### config.mk
export PLATFORM = ihp-sg13g2
export DESIGN_NAME = green_interpolation
export DESIGN_NICKNAME = d
export VERILOG_FILES = /design/src/rtl/cfa_pkg.sv /design/src/rtl/green_dir_est.sv /design/src/rtl/green_interpolation.sv
export SDC_FILE = /design/constraint.sdc
export NUM_CORES = 1
export LEC_CHECK = 0
export BUFFER_PORTS_ARGS = -buffer_cell sg13g2_buf_4
export CAP_MARGIN = 20
export CORE_UTILIZATION = 66
export CTS_CLUSTER_DIAMETER = 40
export CTS_CLUSTER_SIZE = 6
export DETAILED_ROUTE_END_ITERATION = 6
export GPL_ROUTABILITY_DRIVEN = 1
export MAX_ROUTING_LAYER = Metal4
export PLACE_DENSITY = 0.87
export SYNTH_ARGS = -nofsm -noshare
export SYNTH_HDL_FRONTEND = slang
export SYNTH_SLANG_ARGS = --single-unit
### constraint.sdc
create_clock -name clk -period 7.9 [get_ports clk]
set_clock_uncertainty 0.1 [all_clocks]
set_input_delay 0 -clock clk [delete_from_list [all_inputs] [get_ports clk]]
set_output_delay 0 -clock clk [all_outputs]
set_load 0.02 [all_outputs]
### src/rtl/cfa_pkg.sv
//==============================================================================
// Module      : cfa_pkg
// Description : Shared CFA pipeline constants and the pixel type.
// Revision    : 1.0 - initial release
//==============================================================================
`default_nettype none

package cfa_pkg;

    localparam int PIX_W    = 12;
    localparam int WGT_ONE  = 128;
    localparam int WGT_HALF = 64;
    localparam int PIX_MAX  = 4095;

    typedef logic [PIX_W-1:0] pix_t;

endpackage : cfa_pkg

`default_nettype wire

### src/rtl/green_dir_est.sv
//==============================================================================
// Module      : green_dir_est
// Description : Gradient-corrected directional green estimate from five taps,
//               clamped to the pixel range.
// Revision    : 1.0 - initial release
//==============================================================================
`default_nettype none

module green_dir_est
    import cfa_pkg::*;
(
    input  pix_t        i_m2,
    input  pix_t        i_m1,
    input  pix_t        i_c,
    input  pix_t        i_p1,
    input  pix_t        i_p2,
    output logic [13:0] o_est
);

    logic [15:0]        w_pos;
    logic [15:0]        w_neg;
    logic signed [15:0] w_raw;
    logic signed [15:0] w_shr;

    // 16 bits hold the full positive range (up to 6*4095) without wrapping
    assign w_pos = ({4'd0, i_m1} + {4'd0, i_p1} + {4'd0, i_c}) << 1;
    assign w_neg = {4'd0, i_m2} + {4'd0, i_p2};
    assign w_raw = $signed(w_pos) - $signed(w_neg);
    assign w_shr = w_raw >>> 2;

    always_comb begin
        if (w_shr < 16'sd0) begin
            o_est = '0;
        end else if (w_shr > $signed(16'(PIX_MAX))) begin
            o_est = 14'(PIX_MAX);
        end else begin
            o_est = w_shr[13:0];
        end
    end

endmodule : green_dir_est

`default_nettype wire

### src/rtl/green_interpolation.sv
//==============================================================================
// Module      : green_interpolation
// Description : Three-stage green reconstruction at an R/B Bayer site.
//               Optional macro GREEN_INTP_DBG_EN adds aligned debug outputs.
// Revision    : 1.0 - initial release
//==============================================================================
`default_nettype none

module green_interpolation
    import cfa_pkg::*;
(
    input  logic        clk,
    input  logic        rst,
    input  pix_t        p_m2_p0,
    input  pix_t        p_m1_p0,
    input  pix_t        p_p1_p0,
    input  pix_t        p_p2_p0,
    input  pix_t        p_p0_m2,
    input  pix_t        p_p0_m1,
    input  pix_t        p_p0_p1,
    input  pix_t        p_p0_p2,
    input  pix_t        p_p0_p0,
    input  logic [7:0]  scaled_hs,
    input  logic [7:0]  scaled_vs,
    input  logic [7:0]  w_grad_hf,
    input  logic [7:0]  w_grad_vf,
    input  logic [7:0]  spatial_th,
    input  logic [7:0]  freq_th,
    input  logic [8:0]  blend_th0,
    input  logic [8:0]  blend_th1,
    output pix_t        green
`ifdef GREEN_INTP_DBG_EN
    ,
    output logic [13:0] dbg_gh,
    output logic [13:0] dbg_gv,
    output logic [12:0] dbg_diff,
    output logic [12:0] dbg_gs,
    output logic [12:0] dbg_gf
`endif
);

    function automatic logic [7:0] weight_sel(input logic [7:0] h, input logic [7:0] v,
                                              input logic [7:0] th);
        logic [7:0] d;
        d = (h >= v) ? (h - v) : (v - h);
        if (d <= th)     return 8'(WGT_HALF);
        else if (h < v)  return 8'(WGT_ONE);
        else             return 8'd0;
    endfunction

    // Q7 mix with round-half-up; result never exceeds the larger operand
    function automatic logic [12:0] q7_blend(input logic [7:0] w, input logic [12:0] a,
                                             input logic [12:0] b);
        logic [20:0] acc;
        acc = 21'(w) * 21'(a) + 21'(8'(WGT_ONE) - w) * 21'(b) + 21'(WGT_HALF);
        return 13'(acc >> 7);
    endfunction

    logic [13:0] w_gh, w_gv;
    logic [13:0] r_gh, r_gv;
    logic [7:0]  r_ws, r_wf;
    logic [8:0]  r_th0_s1, r_th1_s1;
    logic [12:0] w_diff;
    logic [12:0] r_diff, r_gs, r_gf;
    logic [8:0]  r_th0_s2, r_th1_s2;
    logic [7:0]  w_alpha;
    logic [12:0] w_out;

    green_dir_est u_est_h (
        .i_m2  (p_p0_m2),
        .i_m1  (p_p0_m1),
        .i_c   (p_p0_p0),
        .i_p1  (p_p0_p1),
        .i_p2  (p_p0_p2),
        .o_est (w_gh)
    );

    green_dir_est u_est_v (
        .i_m2  (p_m2_p0),
        .i_m1  (p_m1_p0),
        .i_c   (p_p0_p0),
        .i_p1  (p_p1_p0),
        .i_p2  (p_p2_p0),
        .o_est (w_gv)
    );

    always_ff @(posedge clk) begin
        if (rst) begin
            r_gh     <= '0;
            r_gv     <= '0;
            r_ws     <= '0;
            r_wf     <= '0;
            r_th0_s1 <= '0;
            r_th1_s1 <= '0;
        end else begin
            r_gh     <= w_gh;
            r_gv     <= w_gv;
            r_ws     <= weight_sel(scaled_hs, scaled_vs, spatial_th);
            r_wf     <= weight_sel(w_grad_hf, w_grad_vf, freq_th);
            r_th0_s1 <= blend_th0;
            r_th1_s1 <= blend_th1;
        end
    end

    // Both estimates are clamped to 12 bits, so the 13-bit difference is exact
    assign w_diff = (r_gh >= r_gv) ? (r_gh[12:0] - r_gv[12:0]) : (r_gv[12:0] - r_gh[12:0]);

    always_ff @(posedge clk) begin
        if (rst) begin
            r_diff   <= '0;
            r_gs     <= '0;
            r_gf     <= '0;
            r_th0_s2 <= '0;
            r_th1_s2 <= '0;
        end else begin
            r_diff   <= w_diff;
            r_gs     <= q7_blend(r_ws, r_gh[12:0], r_gv[12:0]);
            r_gf     <= q7_blend(r_wf, r_gh[12:0], r_gv[12:0]);
            r_th0_s2 <= r_th0_s1;
            r_th1_s2 <= r_th1_s1;
        end
    end

    // Low-threshold test first so th0 >= th1 resolves to the spatial result
    always_comb begin
        w_alpha = 8'(WGT_HALF);
        if (r_diff <= {4'd0, r_th0_s2}) begin
            w_alpha = 8'd0;
        end else if (r_diff >= {4'd0, r_th1_s2}) begin
            w_alpha = 8'(WGT_ONE);
        end
    end

    assign w_out = q7_blend(w_alpha, r_gf, r_gs);

    always_ff @(posedge clk) begin
        if (rst) begin
            green <= '0;
        end else begin
            green <= (w_out > 13'(PIX_MAX)) ? pix_t'(PIX_MAX) : w_out[11:0];
        end
    end

`ifdef GREEN_INTP_DBG_EN
    logic [13:0] r_gh_s2, r_gv_s2;

    always_ff @(posedge clk) begin
        if (rst) begin
            r_gh_s2  <= '0;
            r_gv_s2  <= '0;
            dbg_gh   <= '0;
            dbg_gv   <= '0;
            dbg_diff <= '0;
            dbg_gs   <= '0;
            dbg_gf   <= '0;
        end else begin
            r_gh_s2  <= r_gh;
            r_gv_s2  <= r_gv;
            dbg_gh   <= r_gh_s2;
            dbg_gv   <= r_gv_s2;
            dbg_diff <= r_diff;
            dbg_gs   <= r_gs;
            dbg_gf   <= r_gf;
        end
    end
`endif

endmodule : green_interpolation

`default_nettype wire

==> results.sh, run 1 <==
export IMPL_drtPass1Iterations=5
export IMPL_cp_required_ps=8040
export IMPL_core_um2=50300
export IMPL_hp_class="in -> reg"
export IMPL_cap_violations=0
export IMPL_detail_route_antenna_nets=0
export IMPL_endpoint_kind="register"
export IMPL_finalHoldViolCount=0
export IMPL_path_max_fanout=8
export IMPL_finalCriticalPeriod_ps=3540
export IMPL_min_delay_path_depth=5
export IMPL_hold_buffers=38
export IMPL_rows=59
export IMPL_initial_core_util_pct=66.9
export IMPL_drc_errors=0
export IMPL_ys_flop_type="dfrbpq_1"
export IMPL_final_max_slew_violation_count=0
export IMPL_powerDensity_nw_per_um2=124
export IMPL_ys_seq_elements=119
export IMPL_p_leak_nw=1040
export IMPL_cp_start_kind="register"
export IMPL_fanout_violations=1
export IMPL_rsz0062_at_grt="no"
export IMPL_violations="max-fanout violations"
export IMPL_yosysTopAreaCellShare_pct=17.3
export IMPL_clk_path_buf_depth=3
export IMPL_grt_pass1_wl_um=125000
export IMPL_cts_made_buffers=49
export IMPL_cts_sinks=119
export IMPL_wire_per_inst_um=24.7
export IMPL_min_from="w_grad_hf[7]"
export IMPL_die_area_um2=68100
export IMPL_synthCells=2948
export IMPL_route_metal4_wl_um=8480
export IMPL_n_tap_cell=0
export IMPL_grt_metal4_usage_pct=2.23
export IMPL_critical_path_arrival_ps=3680
export IMPL_setup_tns_ps=0
export IMPL_post_cts_setup_buffers=0
export IMPL_viasPerCell=6.72
export IMPL_crit_path_start="r_diff[0]"
export IMPL_setup_viol=0
export IMPL_clkTransAtPathRegs_ps=30
export IMPL_fmax_mhz=283
export IMPL_syn2layout_area_growth_pct=11.3
export IMPL_drt_metal2_wl_um=38700
export IMPL_r2r_cells=20
export IMPL_diodes=0
export IMPL_root_buffer="buf_8"
export IMPL_status="complete, but fails checks"
export IMPL_io_buffers=187
export IMPL_drive_gt1_share_pct=8.98
export IMPL_setup_ws_ps=4360
export IMPL_synth_area_um2=33700
export IMPL_cts_tree="done"
export IMPL_place_area_um2=35300
export IMPL_fin_crit_sh_pct=44.8
export IMPL_wl_metal3_um=31300
export IMPL_slew_headroom_pct=82.9
export IMPL_yosys_area_top_type="dfrbpq_1"
export IMPL_fp_dieH_um=261
export IMPL_h_tree_depth=5
export IMPL_wl_um=78500
export IMPL_fin_cells=3175
export IMPL_nFillCells=2389
export IMPL_crit_type="reg -> reg"
export IMPL_dp_slack_ps=4360
export IMPL_dp_hpwl_um=61100
export IMPL_die_w_um=261
export IMPL_num_nets_final=3344
export IMPL_grt_busiest_layer="Metal2"
export IMPL_final_area_um2=37500
export IMPL_avgSynthCellArea_um2=11.4
export IMPL_overflow=0
export IMPL_clock_latency_ps=370
export IMPL_grt_use_metal3_pct=20.8
export IMPL_power_total_w=0.00465
export IMPL_grt_pass1_vias=20000
export IMPL_vias=21400
export IMPL_cts_repair_resized=0
export IMPL_gp_congestion=0.725
export IMPL_yosysWarnings=1
export IMPL_synthTopCellsByArea="dfrbpq_1 17%, xnor2_1 11%, o21ai_1 7.9%"
export IMPL_yosysSeqAreaShare_pct=17.3
export IMPL_grt_max_degree=17
export IMPL_use_metal2_pct=38.4
export IMPL_synth_cell_types=41
export IMPL_first_iter_violations=1692
export IMPL_io_pin_count=188
export IMPL_antenna_found_initial=0
export IMPL_dp_cells=3079
export IMPL_worst_pin_slew_ps=428
export IMPL_r2r_start="r_diff[0]"
export IMPL_grt_use_total_pct=20.5
export IMPL_irDropWorstVdd_mv=2.38
-- sequential cells by signal (all words and copies together), names as in the netlist, 12 cells and up --
register	flops
green	12
r_diff	13
r_gf	13
r_gh	14
r_gs	13
r_gv	14
-- kinds of logic after synthesis --
kind of cell,after synthesis,share of synthesized area (%)
xor+xnor,352,15.2
flops,119,17.3
compound gates,781,23.7
mux,19,1.02
simple gates,1240,31.9
other cells,2,0.0431
buf+inv,435,10.8
-- layout make-up --
| type | count | area, um2 | share of cell area, % |
|---|---|---|---|
| Clock inverter | 9 | 49.0 | 0.131 |
| Sequential cell | 119 | 5830 | 15.6 |
| Multi-Input combinational cell | 2392 | 24200 | 64.5 |
| Tie cell | 123 | 893 | 2.38 |
| Timing Repair Buffer | 378 | 4450 | 11.9 |
| Inverter | 105 | 573 | 1.53 |
| Clock buffer | 49 | 1500 | 4.01 |
-- worst max-delay path: stages, from the launching register on --
cell and delay, ps:
dfrbpq_1 220, nand2b_1 120, nand4_1 70, nand4_1 130
a22oi_1 110, nor2_1 50, nor4_1 150, a21oi_1 190
nor3_1 270, buf_1 220, buf_1 200, a22oi_1 160
nor3_1 180, a22oi_1 110, or3_1 170, a21oi_1 220
nor2_1 80, nor4_1 230, nor2b_1 160, buf_1 170
a21oi_1 90
-- synth_stat cells (all sizes together), types with 28 or more instances --
cell type / instances
a21o: 74
a21oi: 257
a221oi: 57
a22oi: 99
and2: 70
buf: 330
dfrbpq: 119
inv: 105
nand2: 286
nand2b: 87
nand3: 112
nand4: 32
nor2: 295
nor2b: 103
nor3: 91
nor4: 28
o21ai: 294
or2: 53
xnor2: 264
xor2: 88
-- power breakdown --
part | switching (W) | internal, W
sequential | 0.000110 | 0.00104
combinational | 0.00160 | 0.00105
clock | 0.000260 | 0.000603
total | 0.00197 | 0.00269
-- layout by cell type, fill, tap and decap left out, types with 7 or more instances in the layout --
cell	n
nor3_1	88
nor2_2	7
nor4_1	23
buf_8	33
mux2_1	19
xor2_1	88
nor2b_1	102
a221oi_1	57
nand3b_1	24
and2_1	70
a22oi_1	99
inv_1	113
tiehi	119
buf_16	16
o21ai_1	294
buf_1	153
or3_1	19
a21oi_1	232
a21o_1	71
or2_1	52
nand2b_1	87
dlygate4sd3_1	38
nand3_1	112
and4_1	11
dfrbpq_1	119
nand4_1	32
buf_4	187
xnor2_1	264
a21oi_2	25
and3_1	24
nor2_1	288
nand2_1	283
-- worst paths after layout --
| kind | end | slack (ps) |
|---|---|---|
| max | green[8] | 4360 |
| max reg2reg | green[8] | 4360 |
| min reg2reg | r_th1_s2[6] | 150 |
| min | r_wf[6] | 10 |
-- per-layer routing --
layer   share of wire [%]  vias to the layer above
Metal3                 40                     1297
Metal4                 11                        0
Metal2                 49                     9700
Metal1                  -                    10400
Metal5                  0                        -
-- metrics by stage --
step | hold WS (ps) | utilization [%]
floorplan | -9.87 | -
global placement | 54.3 | 70.2
detailed placement | 54.0 | 70.2
CTS | 0.228 | 74.5
global route | 15.7 | 74.5
finish | 13.0 | 74.5
Power figures use the tool's default switching activity.
==> run 2, diff against run 1 <==
--- a/config.mk
+++ b/config.mk
@@ -5,15 +5,16 @@
 export SDC_FILE = /design/constraint.sdc
 export NUM_CORES = 1
 export LEC_CHECK = 0
+export ABC_AREA = 1
 export BUFFER_PORTS_ARGS = -buffer_cell sg13g2_buf_4
 export CAP_MARGIN = 20
-export CORE_UTILIZATION = 66
+export CORE_UTILIZATION = 62
 export CTS_CLUSTER_DIAMETER = 40
 export CTS_CLUSTER_SIZE = 6
 export DETAILED_ROUTE_END_ITERATION = 6
 export GPL_ROUTABILITY_DRIVEN = 1
 export MAX_ROUTING_LAYER = Metal4
-export PLACE_DENSITY = 0.87
+export PLACE_DENSITY = 0.83
 export SYNTH_ARGS = -nofsm -noshare
 export SYNTH_HDL_FRONTEND = slang
 export SYNTH_SLANG_ARGS = --single-unit
==> constraint.sdc (replaced) <==
create_clock -name clk -period 3.3 [get_ports clk]
set_clock_uncertainty 0.1 [all_clocks]
set_input_delay 0 -clock clk [delete_from_list [all_inputs] [get_ports clk]]
set_output_delay 0 -clock clk [all_outputs]
set_load 0.02 [all_outputs]
==> run 2 against run 1 <==
  * The flow still finishes with violations (max-fanout violations)
  * Sequential share of layout area grew 1.6 points
  * Utilization rose by 3.4 points
  * Maximum frequency is 8.0% higher
  * Clock power increased by 140%
  * Via count fell by 23%
  * Synthesized area down 18%
  * Cell count is 6.3% lower
  * Synthesized cell count fell by 15%
  * Hold slack improved by 20 ps
  * Critical path depth is 6 higher
  * Global-route usage decreased by 3.6 points
  * Critical path type unchanged
  * Largest cell class unchanged
  * Highest routed layer unchanged
==> results.sh, run 2 <==
export IMPL_top_regs="r_gh x14, r_gv x14"
export IMPL_grt_pass1_wl_um=91600
export IMPL_min_to="r_gv[10]"
export IMPL_drive_gt1_share_pct=12.3
export IMPL_dp_slack_ps=-43.4
export IMPL_seq_power_share_pct=27.9
export IMPL_root_buffer="buf_8"
export IMPL_power_frac_comb_pct=51.4
export IMPL_fin_crit_sh_pct=99.3
export IMPL_rsz0062_at_grt="yes"
export IMPL_num_nets_final=3143
export IMPL_irDropWorstVdd_mv=7.19
export IMPL_final_area_um2=34000
export IMPL_fp_dieH_um=246
export IMPL_yosysSeqAreaShare_pct=21.1
export IMPL_power_switching_w=0.00370
export IMPL_place_area_um2=31200
export IMPL_holdWs_ps=33.1
export IMPL_synth_area_um2=27600
export IMPL_wl_um=57800
export IMPL_fanout_violations=1
export IMPL_final_common_cell="nand2_1"
export IMPL_violations="max-fanout violations"
export IMPL_core_um2=43700
export IMPL_setup_viol=0
export IMPL_vias=16400
export IMPL_final_max_slew_violation_count=0
export IMPL_cp_required_ps=3450
export IMPL_setup_tns_ps=0
export IMPL_avgSynthCellArea_um2=11.1
export IMPL_clock_latency_ps=370
export IMPL_drc_errors=0
export IMPL_cts_made_buffers=49
export IMPL_r2r_cells=26
export IMPL_synthTopCellsByArea="dfrbpq_1 21%, nand2_1 12%, xnor2_1 12%"
export IMPL_slew_headroom_pct=86.5
export IMPL_cts_tree="done"
export IMPL_first_iter_violations=1031
export IMPL_h_tree_depth=5
export IMPL_synthCells=2492
export IMPL_initial_core_util_pct=63.1
export IMPL_finalCriticalPeriod_ps=3280
export IMPL_gp_congestion=0.751
export IMPL_fmax_mhz=305
export IMPL_p_int_w=0.00608
export IMPL_diodes=0
export IMPL_setup_ws_ps=24.2
export IMPL_synth_cell_types=36
export IMPL_min_delay_path_depth=8
export IMPL_grt_use_total_pct=16.9
export IMPL_viasPerCell=5.50
export IMPL_n_tap_cell=0
export IMPL_yosysTopAreaCellShare_pct=21.1
export IMPL_crit_type="reg -> reg"
export IMPL_die_area_um2=60500
export IMPL_mostFrequentLayoutCells="453 x nand2_1, 299 x inv_1, 266 x nor2_1, 219 x xnor2_1, 191 x buf_4"
export IMPL_hp_class="in -> reg"
export IMPL_path_max_fanout=4
export IMPL_p_leak_nw=845
export IMPL_io_buffers=187
export IMPL_syn2layout_area_growth_pct=23.4
export IMPL_ys_seq_elements=119
export IMPL_antenna_found_initial=0
export IMPL_cts_sinks=119
export IMPL_drtPass1Iterations=5
export IMPL_yosysWarnings=1
export IMPL_grt_pass1_vias=15300
export IMPL_grt_max_degree=17
export IMPL_dp_hpwl_um=46700
export IMPL_powerDensity_nw_per_um2=287
export IMPL_critical_path_arrival_ps=3430
export IMPL_r2r_slack_ps=20
export IMPL_min_from="p_m2_p0[11]"
export IMPL_rr_endpoint="r_gs[12]"
export IMPL_rows=55
export IMPL_swShare_pct=37.8
export IMPL_worst_pin_slew_ps=337
export IMPL_cap_violations=0
export IMPL_detail_route_antenna_nets=0
export IMPL_die_w_um=246
export IMPL_cp_start_kind="register"
export IMPL_endpoint_kind="register"
export IMPL_overflow=0
export IMPL_r2r_start="r_ws[7]"
export IMPL_ys_flop_type="dfrbpq_1"
export IMPL_yosys_area_top_type="dfrbpq_1"
export IMPL_wire_per_inst_um=19.4
export IMPL_clk_path_buf_depth=3
export IMPL_yosysMostFrequentCell="nand2_1"
export IMPL_fin_util_pct=77.9
export IMPL_ys_top_cells_by_count="468 x nand2_1, 291 x inv_1, 271 x nor2_1, 219 x xnor2_1, 177 x xor2_1"
export IMPL_status="complete, but fails checks"
export IMPL_clkTransAtPathRegs_ps=20
export IMPL_p_clk_share_pct=20.7
export IMPL_io_pin_count=188
export IMPL_finalHoldViolCount=0
run 2: stage by stage:
step	instances	total power, W
6_report	2974	0.00978
3_3_place_gp	2822	0.00722
3_5_place_dp	2822	0.00739
2_1_floorplan	2613	0.00639
5_1_grt	2974	0.0104
4_1_cts	2929	0.00951
run 2: how the worst max path moves through the flow:
stage	start	to	slack, ps	cells after the start
after global placement	r_diff[7]	green[1]	80	31
after floorplan	r_ws[7]	r_gs[11]	480	23
after detailed placement	r_diff[8]	green[1]	-40	32
after CTS	r_diff[8]	green[1]	8	32
after global routing	r_gv[3]	r_gs[12]	-190	25
final	r_ws[7]	r_gs[12]	20	26
run 2: cell type report:
type | instances | area [um2]
fillers | 1988 | 9680
inverters | 301 | 1670
repair buffers | 387 | 4680
multi-input cells | 1986 | 19400
clock inverters | 9 | 49.0
flip-flops and latches | 119 | 5840
clock buffers | 49 | 1500
tie cells | 123 | 893
run 2: critical path, stage by stage, from the launching register on:
cell,delay (ps)
dfrbpq_2,210
nand2_2,80
buf_4,100
o21ai_1,90
nand3_1,150
xnor2_1,160
or2_2,150
buf_1,80
nand4_1,180
xnor2_1,170
xnor2_1,170
xnor2_1,150
xnor2_1,140
xor2_1,180
xnor2_1,130
o21ai_1,170
nand2_2,90
nand2_2,60
nand3_1,100
nand2_2,50
nand2_2,70
nand2_2,50
nand3_1,110
nand2_2,60
nand3_1,70
nand2_1,50
nor2_1,40
run 2: repair_timing:
| action | CTS | global route |
|---|---|---|
| hold buffers | 43 | 0 |
| hold endpoints to repair | 55 | 0 |
| resized for setup | 2 | 52 |
| gates cloned | 0 | 0 |
| endpoints found under the setup margin | 8 | 21 |
| pin swaps | 2 | 47 |
| setup buffers | 6 | 45 |
run 2: metal layers:
layer | global-route usage, % | routed length (um)
Metal5 | - | 0
Metal2 | 33.2 | 32200
Metal3 | 16.9 | 21800
Metal4 | 0.695 | 3820
run 2: power by group through the flow:
stage	sequential, W	combinational (W)	clock (W)
floorplan	0.00261	0.00378	0
global placement	0.00273	0.00450	0
detailed placement	0.00274	0.00465	0
CTS	0.00272	0.00475	0.00204
global route	0.00277	0.00555	0.00213
finish	0.00273	0.00502	0.00203
run 2: logic make-up (layout without fill, tap and decap cells):
logic type | after synthesis | in the layout | synth area share, %
xor+xnor | 396 | 396 | 20.8
simple gates | 1208 | 1208 | 35.6
buf+inv | 385 | 746 | 8.95
flops | 119 | 119 | 21.1
compound gates | 382 | 382 | 13.4
other cells | 2 | 123 | 0.0526
==> run 3, diff against run 2 <==
--- a/config.mk
+++ b/config.mk
@@ -14,7 +14,7 @@
 export DETAILED_ROUTE_END_ITERATION = 6
 export GPL_ROUTABILITY_DRIVEN = 1
 export MAX_ROUTING_LAYER = Metal4
-export PLACE_DENSITY = 0.83
+export PLACE_DENSITY_LB_ADDON = 0.15
 export SYNTH_ARGS = -nofsm -noshare
 export SYNTH_HDL_FRONTEND = slang
 export SYNTH_SLANG_ARGS = --single-unit
==> run 3 against run 2 <==
  * The flow finishes with violations (max-fanout violations, negative setup slack)
  * First-iteration DRC count is 2.7% higher
  * Worst setup slack worse by 120 ps
  * Hold slack worse by 18 ps
  * Critical path depth is 7 higher
  * Sequential power hardly changed
  * Cell area is 0.30% higher
  * Flip-flop and latch count stayed put
  * Largest cell class unchanged
==> results.sh, run 3 (synthesized netlist as in run 2, its figures left out) <==
export IMPL_violations="max-fanout violations, negative setup slack"
export IMPL_max_stage_delay_ps=220
export IMPL_grt_pass1_vias=15600
export IMPL_setup_viol=1
export IMPL_cts_sinks=119
export IMPL_die_w_um=246
export IMPL_setup_ws_ps=-92.8
export IMPL_final_common_cell="nand2_1"
export IMPL_p_clk_share_pct=20.6
export IMPL_gp_congestion=0.761
export IMPL_clk_path_buf_depth=3
export IMPL_fmax_mhz=295
export IMPL_cp_start_kind="register"
export IMPL_setup_tns_ps=-92.8
export IMPL_clock_latency_ps=370
export IMPL_grt_pass1_wl_um=92200
export IMPL_irDropWorstVdd_mv=10.5
export IMPL_path_delay_family="buffers and inverters"
export IMPL_finalCriticalPeriod_ps=3390
export IMPL_path_buf_inv=19
export IMPL_swShare_pct=38.5
export IMPL_grt_use_total_pct=17.1
export IMPL_drive_gt1_share_pct=12.5
export IMPL_fin_crit_sh_pct=103
export IMPL_wl_um=60300
export IMPL_drtPass1Iterations=5
export IMPL_clkTransAtPathRegs_ps=20
export IMPL_hp_class="in -> reg"
export IMPL_fp_dieH_um=246
export IMPL_first_iter_violations=1059
export IMPL_seq_power_share_pct=27.9
export IMPL_seq_area_um2=5840
export IMPL_diodes=0
export IMPL_cp_slowest_cell="xnor2_1"
export IMPL_multiInputGateArea_um2=19400
export IMPL_initial_core_util_pct=63.1
export IMPL_drc_errors=0
export IMPL_wire_per_inst_um=20.2
export IMPL_detail_route_antenna_nets=0
export IMPL_root_buffer="buf_8"
export IMPL_cts_tree="done"
export IMPL_n_tap_cell=0
export IMPL_endpoint_kind="register"
export IMPL_mostFrequentLayoutCells="450 x nand2_1, 296 x inv_1, 263 x nor2_1, 219 x xnor2_1, 190 x buf_4"
export IMPL_p_int_w=0.00608
export IMPL_num_nets_final=3160
export IMPL_nFillCells=1951
export IMPL_dp_hpwl_um=47300
export IMPL_vias=16800
export IMPL_critical_path_arrival_ps=3540
export IMPL_power_switching_w=0.00381
export IMPL_cp_required_ps=3440
export IMPL_io_buffers=187
export IMPL_rsz0062_at_grt="yes"
export IMPL_fanout_violations=1
export IMPL_worst_pin_slew_ps=343
export IMPL_syn2layout_area_growth_pct=23.7
export IMPL_h_tree_depth=5
export IMPL_io_pin_count=188
export IMPL_cap_violations=0
export IMPL_powerDensity_nw_per_um2=290
export IMPL_power_frac_comb_pct=51.5
export IMPL_crit_type="reg -> reg"
export IMPL_rows=55
export IMPL_cpMostUsedCell="buf_1"
export IMPL_cts_made_buffers=49
export IMPL_antenna_found_initial=0
export IMPL_viasPerCell=5.63
export IMPL_final_max_slew_violation_count=0
export IMPL_core_um2=43700
export IMPL_overflow=0
export IMPL_die_area_um2=60500
export IMPL_top_regs="r_gh x14, r_gv x14"
export IMPL_p_leak_nw=840
export IMPL_path_max_fanout=5
export IMPL_holdWs_ps=14.9
export IMPL_finalHoldViolCount=0
export IMPL_status="complete, but fails checks"
export IMPL_slew_headroom_pct=86.3
export IMPL_grt_max_degree=17
run 3: cell types whose count changed in the layout (fill, tap and decap cells not counted), sizes merged:
cell	previous run	this run
dlygate4sd3	43	33
buf	393	420
run 3: repair_timing:
action                                 CTS  global route
pin swaps                                3            65
setup buffers                            2            76
hold buffers                            33             0
gates resized for setup                  4            66
setup endpoints to repair               12            31
endpoints found under the hold margin   41             0
run 3: cell type report:
class | count | share of cell area (%)
flip-flops and latches | 119 | 17.1
clock buffers | 49 | 4.41
inverters | 301 | 4.92
repair buffers | 404 | 13.8
clock inverters | 9 | 0.144
multi-input cells | 1986 | 57.0
tie cells | 123 | 2.62
run 3: worst reg2reg max path: cells and delay by family, from the launching register on:
kind            cells  stage delay, ps
buf+inv            19            1450
flops               1             190
simple gates       11            1100
xor+xnor            2             340
compound gates      1              80
run 3: per-stage QoR:
| step | util [%] | worst slack (ps) | cells | area (um2) | power [W] |
|---|---|---|---|---|---|
| after detailed placement | 71.3 | -121 | 2822 | 31200 | 0.00744 |
| final | 78.1 | -92.8 | 2991 | 34100 | 0.00989 |
| after CTS | 76.2 | 1.31 | 2915 | 33300 | 0.00955 |
| after global placement | 71.3 | 87.6 | 2822 | 31200 | 0.00726 |
| after floorplan | - | 475 | 2613 | 28500 | 0.00639 |
| after global routing | 78.1 | -213 | 2991 | 34100 | 0.0105 |
run 3: final timing paths:
check	from	to	slack, ps	cells past startpoint
setup / recovery	r_diff[8]	green[3]	-90	33
hold reg to reg	r_th0_s1[2]	r_th0_s2[2]	150	1
hold / removal	p_p2_p0[0]	r_gv[0]	10	6
setup reg to reg	r_diff[8]	green[3]	-90	33
run 3: routing by layer:
layer | up-vias | part of all wire [%] | routed length [um] | GRT usage [%]
Metal1 | 8751 | - | - | -
Metal2 | 7350 | 54 | 32800 | 33.0
Metal3 | 737 | 37 | 22500 | 17.0
Metal4 | 0 | 8.3 | 5000 | 1.24
Metal5 | - | 0 | 0 | -
run 3: power groups by stage:
| stage | Sequential [W] | Combinational [W] | Clock [W] |
|---|---|---|---|
| floorplan | 0.00261 | 0.00378 | 0 |
| finish | 0.00276 | 0.00509 | 0.00204 |
| global route | 0.00279 | 0.00561 | 0.00213 |
| CTS | 0.00274 | 0.00477 | 0.00204 |
| global placement | 0.00275 | 0.00451 | 0 |
| detailed placement | 0.00276 | 0.00468 | 0 |
